## src/rtl/horner_seq_pkg.sv

```systemverilog
// horner_seq_pkg: state encoding, default delays and derived-width helpers for the Horner sequencer.
package horner_seq_pkg;

    typedef enum logic [2:0] {IDLE, CENTER, LOOP, TAIL, DONE} state_e;

    localparam int DEF_DEGREE     = 10;
    localparam int DEF_CS_DELAY   = 18;
    localparam int DEF_ITER_DELAY = 16;
    localparam int DEF_TAIL_DELAY = 19;

    function automatic int sel_w(input int degree);
        return $clog2(degree + 1);
    endfunction

    function automatic int t_loop(input int cs, input int degree, input int iter);
        return cs + degree * iter;
    endfunction

    function automatic int t_done(input int cs, input int degree, input int iter, input int tail);
        return t_loop(cs, degree, iter) + tail;
    endfunction

    function automatic int cnt_w(input int cs, input int degree, input int iter, input int tail);
        return $clog2(t_done(cs, degree, iter, tail) + 1);
    endfunction

endpackage

```

## src/rtl/horner_seq_ctrl_if.sv

```systemverilog
// horner_seq_ctrl_if: start/result handshake and datapath controls of the Horner sequencer.
interface horner_seq_ctrl_if
    import horner_seq_pkg::*;
#(
    parameter int SEL_W = sel_w(DEF_DEGREE)
);
    logic             srdyi;
    logic             drdyi;
    logic [SEL_W-1:0] coeff_sel;
    logic             sum_rst;
    logic             sum_en;
    logic             srdyo;
    logic             busy;
    logic             overrun;

    modport master (
        output srdyi, drdyi,
        input  coeff_sel, sum_rst, sum_en, srdyo, busy, overrun
    );

    modport slave (
        input  srdyi, drdyi,
        output coeff_sel, sum_rst, sum_en, srdyo, busy, overrun
    );
endinterface

```

## src/rtl/horner_seq_lut.sv

```systemverilog
// horner_seq_lut: decodes the cycle count into a coefficient-load strobe and the coefficient index.
module horner_seq_lut #(
    parameter int DEGREE     = 10,
    parameter int CS_DELAY   = 18,
    parameter int ITER_DELAY = 16,
    parameter int CNT_W      = 8,
    parameter int SEL_W      = 4
) (
    input  logic [CNT_W-1:0] cnt_i,
    output logic             load_o,
    output logic [SEL_W-1:0] idx_o
);
    always_comb begin
        load_o = 1'b0;
        idx_o  = '0;
        for (int k = 0; k <= DEGREE; k++) begin
            if (cnt_i == CNT_W'(CS_DELAY + k * ITER_DELAY)) begin
                load_o = 1'b1;
                idx_o  = SEL_W'(DEGREE - k);
            end
        end
    end
endmodule

```

## src/rtl/horner_seq_ctrl.sv

```systemverilog
// horner_seq_ctrl: cycle-counted FSM sequencing center/scale, Horner iterations and result handshake.
// Defining HORNER_SEQ_DBG_CNT_EN adds the dbg_cnt and dbg_ovr_cnt observation ports.
module horner_seq_ctrl
    import horner_seq_pkg::*;
#(
    parameter int DEGREE     = DEF_DEGREE,
    parameter int CS_DELAY   = DEF_CS_DELAY,
    parameter int ITER_DELAY = DEF_ITER_DELAY,
    parameter int TAIL_DELAY = DEF_TAIL_DELAY,
    parameter int RETRIGGER  = 0,
    localparam int SEL_W     = sel_w(DEGREE),
    localparam int CNT_W     = cnt_w(CS_DELAY, DEGREE, ITER_DELAY, TAIL_DELAY)
) (
    input  logic             clk,
    input  logic             GlobalReset,
    horner_seq_ctrl_if.slave bus
`ifdef HORNER_SEQ_DBG_CNT_EN
    ,
    output logic [CNT_W-1:0] dbg_cnt,
    output logic [7:0]       dbg_ovr_cnt
`endif
);
    localparam logic [CNT_W-1:0] C_CS   = CNT_W'(CS_DELAY);
    localparam logic [CNT_W-1:0] C_TAIL = CNT_W'(t_loop(CS_DELAY, DEGREE, ITER_DELAY) + 1);
    localparam logic [CNT_W-1:0] C_DONE = CNT_W'(t_done(CS_DELAY, DEGREE, ITER_DELAY, TAIL_DELAY));
    localparam logic [CNT_W-1:0] C_ONE  = CNT_W'(1);

    state_e           state_q, state_d;
    logic [CNT_W-1:0] cnt_q, cnt_d;
    logic [SEL_W-1:0] coeff_q, coeff_d, lut_idx;
    logic             overrun_q, drop, lut_load, active;

    horner_seq_lut #(
        .DEGREE    (DEGREE),
        .CS_DELAY  (CS_DELAY),
        .ITER_DELAY(ITER_DELAY),
        .CNT_W     (CNT_W),
        .SEL_W     (SEL_W)
    ) u_lut (
        .cnt_i (cnt_d),
        .load_o(lut_load),
        .idx_o (lut_idx)
    );

    // DONE takes priority so a one-cycle TAIL still lands on T_DONE
    always_comb begin
        state_d = state_q;
        cnt_d   = cnt_q;
        drop    = 1'b0;
        active  = state_q inside {CENTER, LOOP, TAIL};
        if (active) begin
            cnt_d   = cnt_q + 1'b1;
            state_d = cnt_d == C_DONE ? DONE :
                      cnt_d == C_TAIL ? TAIL :
                      cnt_d == C_CS   ? LOOP : state_q;
            if (bus.srdyi) begin
                if (RETRIGGER != 0) begin
                    state_d = CENTER;
                    cnt_d   = C_ONE;
                end else begin
                    drop = 1'b1;
                end
            end
        end else if (state_q == DONE) begin
            if (bus.drdyi) begin
                state_d = bus.srdyi ? CENTER : IDLE;
                cnt_d   = bus.srdyi ? C_ONE : '0;
            end else begin
                drop = bus.srdyi;
            end
        end else if (bus.srdyi) begin
            state_d = CENTER;
            cnt_d   = C_ONE;
        end
        coeff_d = lut_load ? lut_idx : coeff_q;
    end

    always_ff @(posedge clk) begin
        if (!GlobalReset) begin
            state_q   <= IDLE;
            cnt_q     <= '0;
            coeff_q   <= SEL_W'(DEGREE);
            overrun_q <= 1'b0;
        end else begin
            state_q   <= state_d;
            cnt_q     <= cnt_d;
            coeff_q   <= coeff_d;
            overrun_q <= drop;
        end
    end

    assign bus.coeff_sel = coeff_q;
    assign bus.sum_rst   = cnt_q == C_ONE;
    assign bus.sum_en    = cnt_q >= C_CS;
    assign bus.srdyo     = state_q == DONE;
    assign bus.busy      = state_q != IDLE;
    assign bus.overrun   = overrun_q;

`ifdef HORNER_SEQ_DBG_CNT_EN
    logic [7:0] dbg_ovr_q;

    always_ff @(posedge clk) begin
        if (!GlobalReset) dbg_ovr_q <= '0;
        else if (drop && dbg_ovr_q != 8'hFF) dbg_ovr_q <= dbg_ovr_q + 8'd1;
    end

    assign dbg_cnt     = cnt_q;
    assign dbg_ovr_cnt = dbg_ovr_q;
`endif

    cnt_bound: assert property (@(posedge clk) disable iff (!GlobalReset) cnt_q <= C_DONE);

endmodule

```

## src/flat_wrapper.sv

```systemverilog
// flat-port wrapper written by rule: the top's interface ports become plain ports
module horner_seq_ctrl_flat import horner_seq_pkg::*;
#(
    parameter int DEGREE     = DEF_DEGREE,
    parameter int CS_DELAY   = DEF_CS_DELAY,
    parameter int ITER_DELAY = DEF_ITER_DELAY,
    parameter int TAIL_DELAY = DEF_TAIL_DELAY,
    parameter int RETRIGGER  = 0,
    localparam int SEL_W     = sel_w(DEGREE),
    localparam int CNT_W     = cnt_w(CS_DELAY, DEGREE, ITER_DELAY, TAIL_DELAY)
)
  (clk, GlobalReset, bus_srdyi, bus_drdyi, bus_coeff_sel, bus_sum_rst, bus_sum_en, bus_srdyo, bus_busy, bus_overrun);
  horner_seq_ctrl_if #(.SEL_W(sel_w(10))) bus_i ();
  input  logic clk;
  input  logic GlobalReset;
  input wire logic [$bits(bus_i.srdyi)-1:0] bus_srdyi;
  input wire logic [$bits(bus_i.drdyi)-1:0] bus_drdyi;
  output wire logic [$bits(bus_i.coeff_sel)-1:0] bus_coeff_sel;
  output wire logic [$bits(bus_i.sum_rst)-1:0] bus_sum_rst;
  output wire logic [$bits(bus_i.sum_en)-1:0] bus_sum_en;
  output wire logic [$bits(bus_i.srdyo)-1:0] bus_srdyo;
  output wire logic [$bits(bus_i.busy)-1:0] bus_busy;
  output wire logic [$bits(bus_i.overrun)-1:0] bus_overrun;
  assign bus_i.srdyi = bus_srdyi;
  assign bus_i.drdyi = bus_drdyi;
  assign bus_coeff_sel = bus_i.coeff_sel;
  assign bus_sum_rst = bus_i.sum_rst;
  assign bus_sum_en = bus_i.sum_en;
  assign bus_srdyo = bus_i.srdyo;
  assign bus_busy = bus_i.busy;
  assign bus_overrun = bus_i.overrun;
  horner_seq_ctrl #(.DEGREE(DEGREE), .CS_DELAY(CS_DELAY), .ITER_DELAY(ITER_DELAY), .TAIL_DELAY(TAIL_DELAY), .RETRIGGER(RETRIGGER)) u_core (.clk(clk), .GlobalReset(GlobalReset), .bus(bus_i));
endmodule
```

## config.mk

```make
export PLATFORM = asap7
export DESIGN_NAME = horner_seq_ctrl_flat
export DESIGN_NICKNAME = d
export VERILOG_FILES = /design/src/rtl/horner_seq_pkg.sv /design/src/rtl/horner_seq_ctrl_if.sv /design/src/rtl/horner_seq_lut.sv /design/src/rtl/horner_seq_ctrl.sv /design/src/flat_wrapper.sv
export SDC_FILE = /design/constraint.sdc
export NUM_CORES = 1
export LEC_CHECK = 0
export BUFFER_PORTS_ARGS = -buffer_cell BUFx2_ASAP7_75t_R
export CORE_ASPECT_RATIO = 1.5
export CORE_MARGIN = 2
export CORE_UTILIZATION = 55
export CORNER = WC
export CTS_BUF_LIST = BUFx16f_ASAP7_75t_R
export DETAILED_ROUTE_END_ITERATION = 7
export PLACE_DENSITY_LB_ADDON = 0.08
export SYNTH_ARGS = -nofsm -noshare
export SYNTH_HDL_FRONTEND = slang
export SYNTH_SLANG_ARGS = --single-unit
```

## constraint.sdc

```tcl
# times in ps, capacitances in fF
create_clock -name clk -period 880 [get_ports clk]
set_input_delay 44 -clock clk [delete_from_list [all_inputs] [get_ports clk]]
set_output_delay 44 -clock clk [all_outputs]
set_load 0.5 [all_outputs]
```

Yosys cells after proc, flatten, opt, wreduce, memory -nomap -nowiden
Index checks and enable logic that the tools add are counted.
{"block": "classes", "n_addsub": 1, "order_cmp": 1, "n_eq_ne": 21, "muxes": 39, "n_reduce_logical": 4}
{"op": "$eq 8x8->1 const B", "n": 6}
{"op": "$mux 4", "n": 11}
{"op": "$eq 8x7->1 const B", "n": 4}
{"op": "$mux 8", "n": 4}
{"op": "$mux 3", "n": 7}
{"op": "$mux 1", "n": 17}
{"op": "$eq 8x5->1 const B", "n": 2}
{"op": "$eq 8x6->1 const B", "n": 2}
{"op": "$reduce_bool 3->1", "n": 3}
{"op": "$add 8x1->8 const B", "n": 1}
{"op": "$eq 8x1->1 const B", "n": 1}
{"op": "$ge 8x5->1 const B", "n": 1}
{"op": "$eq 3x2->1 const B", "n": 2}
{"op": "$ne 4x4->1 const B", "n": 1}
{"op": "$eq 3x1->1 const B", "n": 1}
{"op": "$eq 3x3->1 const B", "n": 1}
{"op": "$ne 3x2->1 const B", "n": 1}
{"op": "$reduce_and 3->1", "n": 1}
{"block": "word_totals", "register_bits": 16, "inputBits": 4, "out_inout_bits": 9, "wordCells": 70}

Depth between registers and ports, before layout
{"block": "depth", "word_depth": 16, "ltp_mapped": 9}

Modules after synthesis
Synthesis repeated with hierarchy kept, for this count alone.
{"block": "hier_totals", "hier_cells": 140, "hier_area_um2": 15.863}
{"module": "horner_seq_ctrl", "instances": 1, "cells_each": 122, "area_per_inst_um2": 14.449, "seq_area_each_um2": 4.666}
{"module": "horner_seq_lut", "instances": 1, "cells_each": 18, "area_per_inst_um2": 1.414, "seq_area_each_um2": 0.000}

Least setup slack after synthesis
OpenSTA, ideal clock, no wires.
{"block": "synth_path", "path_type": "reg-to-reg", "startpoint": "register u_core.cnt_q[2]", "endpoint": "register u_core.coeff_q[3], in the netlist u_core.bus.coeff_sel[3]", "arrival_ps": 496.8, "required_time_ps": 869.8, "path_slack_ps": 373.1, "stages_incl_launch_ff": 10, "path_buffers": 2, "period_less_slack_ps": 506.9, "cell_sequence": "DFFHQNx1 BUFx6f OR5x1 BUFx3 OR3x1 AO221x1 AO21x2 AND2x2 OR3x1 AO221x1"}
{"block": "synth_between", "elab_chain_cells": 15}
{"element": "start: declaration", "line_no": "horner_seq_ctrl.sv:29", "source": "logic [CNT_W-1:0] cnt_q, cnt_d;"}
{"element": "start signal: assignment", "line_no": "horner_seq_ctrl.sv:86", "source": "cnt_q <= cnt_d;"}
{"element": "branches (longest 2 deep; another with $add 8x1->8)"}
{"element": "$mux 8 (*)", "line_no": "horner_seq_ctrl.sv:51", "source": "if (active) begin"}
{"element": "$eq 8x5->1", "line_no": "horner_seq_lut.sv:17", "source": "if (cnt_i == CNT_W'(CS_DELAY + k * ITER_DELAY)) begin"}
{"element": "$mux 4 / $mux 1 (equally long branches) (11 in a row)", "line_no": "horner_seq_lut.sv:17"}
{"element": "end signal: assignment", "line_no": "horner_seq_ctrl.sv:82", "source": "coeff_q <= SEL_W'(DEGREE);"}
{"element": "end signal: assignment", "line_no": "horner_seq_ctrl.sv:87", "source": "coeff_q <= coeff_d;"}
{"element": "end: declaration", "line_no": "horner_seq_ctrl.sv:30", "source": "logic [SEL_W-1:0] coeff_q, coeff_d, lut_idx;"}
Mark *: on every way between the ends.
A chain may end at the register's enable or synchronous reset.

Final worst setup path
{"block": "layout_path", "startpoint": "register u_core.cnt_q[3]", "endpoint": "register u_core.coeff_q[2], in the netlist u_core.bus.coeff_sel[2]"}
{"block": "layout_between", "elab_chain_cells": 15}
{"element": "branches (longest 2 deep; another with $add 8x1->8)"}
{"element": "$mux 8 (*)", "line_no": "horner_seq_ctrl.sv:51"}
{"element": "$eq 8x5->1", "line_no": "horner_seq_lut.sv:17"}
{"element": "$mux 1 (11 in a row)", "line_no": "horner_seq_lut.sv:17"}
Marked as above.

==> impl_metrics.py <==
metrics = {
    "status": {
        "status": "finished clean",
    },
    "placed_design": {
        "placedCellCount": 194,
        "gp_congestion": 0.526,
        "dp_hpwl_um": 258,
        "io_buffer_count": 12,
        "dpl_cell_area_um2": 18.5,
    },
    "critical_path": {
        "startpoint_type": "flip-flop",
        "cp_max_fo": 10,
        "r2r-start": "u_core.cnt_q[3]",
        "r2r-end": "u_core.bus.coeff_sel[2]",
        "critPathMostFrequentCell": "AO221x1",
        "arrival_ps": 571,
        "slowest_stage": "DFFHQNx1",
        "cp_top_family": "simple AND/OR/NAND/NOR gates",
        "cp_num_buf_inv": 0,
        "end_kind": "flip-flop",
        "criticalPathCategory": "reg -> reg",
        "slowest_delay_ps": 122,
        "critPathRequiredTime_ps": 909,
        "regToRegSetupSlack_ps": 338,
        "path_cells": "OR5x1, OR3x1, AO221x1, AOI21x1, AND3x1, AO221x1, AO33x2",
        "r2r.worst_path.cells": 7,
    },
    "worst_hold_path": {
        "min_path_cells": 2,
        "hp-class": "in -> reg",
        "worst_hold_startpoint": "bus_srdyi",
        "min_to": "u_core.bus.overrun",
    },
    "floorplanning": {
        "dieWidth_um": 8.52,
        "io_pins": 13,
        "start_util": 0.588,
        "coreArea_um2": 28.7,
        "dieArea_um2": 91.9,
        "die_y_um": 10.8,
        "rows": 24,
    },
    "synthesis": {
        "synth_area_per_cell_um2": 0.120,
        "synthesis.nets": 145,
        "synth_area_um2": 16.9,
        "yosysWarnings": 1,
        "synthCells": 141,
        "synth-main-ff-cell": "DFFHQNx1",
        "synth-seq-area-share": 0.277,
        "ys_seq_elements": 16,
        "synth_cell_types": 32,
        "async_flop_share": 0,
    },
    "sta": {
        "fin_crit_ps": 542,
        "slew_headroom": 0.565,
        "finalHoldWorstSlack_ps": 30.8,
        "fin_skew_ps": 2.00,
        "drv_slew": 0,
        "fin_crit_sh": 0.616,
        "hold_viol_final": 0,
        "tns_ps": 0,
        "setup_viol": 0,
        "tightest_slew_ps": 139,
        "fmax_mhz": 1840,
        "rsz0062_at_grt": "false",
    },
    "flow_run": {
        "drv_cap": 0,
    },
    "clock_tree": {
        "clkTransAtPathRegs_ps": 14,
        "cts.sinks": 16,
        "insertion_delay_ps": 50,
        "numCtsBuffers": 3,
        "cts_resized": 0,
        "cts_setup_buffers": 0,
        "cts_tree": "done",
        "cts_hold_buf": 0,
        "clockBufferDepth": 2,
        "htreeDepth": 1,
        "root_buffer": "BUFx16f",
    },
    "final_layout": {
        "design_area_um2": 19.5,
        "antenna_cells": 0,
        "final_util": 0.681,
        "drive_gt1_frac": 0.360,
        "fin_cells": 198,
        "finalNetCount": 155,
        "syn_to_final_growth_pct": 15.8,
    },
    "global_route": {
        "grt_overflow": 0,
        "grt_max_degree": 15,
        "grt_pass1_wl_um": 558,
        "grt_pass1_vias": 1191,
        "gr-usage-all-layers": 0.0473,
    },
    "routing": {
        "wl_um": 343,
        "avgViaCountPerCell": 6.69,
        "post-route-drc-count": 0,
        "wl_per_cell_um": 1.73,
        "dr.first_iter.drc_count": 15,
        "dr.pass1.iters": 4,
        "num_vias": 1325,
        "antenna_left": 0,
    },
    "pwr": {
        "p_leak_uw": 0.261,
        "pwr_density_cell_mw_per_mm2": 3700,
        "vdd_ir_drop_max_mv": 1.70,
    },
}
==> power by group <==
group,internal [µW],switching [µW]
Combinational,10.4,13.6
Sequential,20.1,2.09
Clock,18.6,7.18
==> through the flow <==
step | total power [µW] | setup slack (ps)
after floorplan | 42.0 | 373
after global placement | 46.1 | 358
after detailed placement | 46.3 | 344
after CTS | 72.0 | 345
after global routing | 74.1 | 330
final | 72.3 | 338
==> state kept, by name, indices dropped and copies added (netlist names) <==
register / cells
u_core.cnt_q: 8
u_core.bus.coeff_sel: 4
u_core.state_q: 3
u_core.bus.overrun: 1
==> synth_stat cells (2+ instances only) <==
cell	instances	area share
OA211x2	5	0.035
BUFx2	3	0.013
INVx1	17	0.044
OAI21x1	5	0.035
NOR3x1	3	0.029
AOI21x1	3	0.021
NAND2x1	8	0.041
BUFx3	3	0.016
OR4x1	3	0.018
OR3x1	8	0.041
NOR2x1	6	0.031
OA21x2	9	0.054
AOI211x1	3	0.031
AND2x2	16	0.083
OR5x1	3	0.021
DFFHQNx1	16	0.28
AND3x1	7	0.036
OR2x2	2	0.010
AO21x1	5	0.026
AO221x1	4	0.035
==> layout by cell type, fill, tap and decap left out <==
cell type  netlist  routed
AND2x2          16      16
AND3x1           7       7
AND4x1           1       1
AND5x1           1       1
AO21x1           5       5
AO21x2           1       1
AO221x1          4       4
AO32x1           1       1
AO33x2           1       1
AOI211x1         3       3
AOI21x1          3       3
BUFx16f          0       3
BUFx2            3      12
DFFHQNx1        16      16
INVx1           17      17
INVx2            0       1
NAND2x1          8       8
NOR2x1           6       6
NOR3x1           3       3
OA211x2          5       5
OA21x2           9       9
OA222x2          1       1
OA22x2           1       1
OA31x2           1       1
OAI21x1          5       5
OAI22x1          1       1
OR2x2            2       2
OR3x1            8       8
OR4x1            3       3
OR5x1            3       3
XNOR2x1          1       1
XNOR2x2          1       1
==> worst register-to-register path, stage by stage (launching register included) <==
cell and delay (ps):
DFFHQNx1 122, OR5x1 110, OR3x1 61, AO221x1 57, AOI21x1 34, AND3x1 49
AO221x1 43, AO33x2 46
==> metal layers <==
| metal | GRT usage | wire (µm) |
|---|---|---|
| M2 | 0.0928 | 117 |
| M3 | 0.105 | 186 |
| M4 | 0.0148 | 30 |
| M5 | 0.0136 | 9 |
| M6 | 0 | 0 |
| M7 | 0 | 0 |
==> kinds of logic (layout without fill, tap and decap cells) <==
| group | count (synthesis) | in the layout | share of synthesized area |
|---|---|---|---|
| xor gates and xnor gates | 2 | 2 | 0.0199 |
| buffers and inverters | 24 | 33 | 0.0812 |
| AOI/OAI and AO/OA | 41 | 41 | 0.298 |
| and+or+nand+nor | 58 | 58 | 0.324 |
| DFF | 16 | 16 | 0.277 |
==> cell type report <==
cell class / count / area [µm²]
inverter: 17 / 0.744
fill: 161 / 9.16
sequential: 16 / 4.67
clock buffer: 3 / 0.962
multi-input combinational: 101 / 10.8
tap: 48 / 1.40
clock inverter: 1 / 0.0583
timing repair buffer: 12 / 0.875
==> worst max path at each step <==
stage,startpoint,endpoint,slack [ps],depth (start not counted)
after floorplan,u_core.cnt_q[2],u_core.bus.coeff_sel[3],373,9
after global placement,u_core.cnt_q[3],u_core.bus.coeff_sel[2],358,7
after detailed placement,u_core.cnt_q[3],u_core.bus.coeff_sel[2],344,7
after CTS,u_core.cnt_q[3],u_core.bus.coeff_sel[3],345,7
after global routing,u_core.cnt_q[3],u_core.bus.coeff_sel[2],330,7
final,u_core.cnt_q[3],u_core.bus.coeff_sel[2],338,7
(Power assumes the default switching activity.)
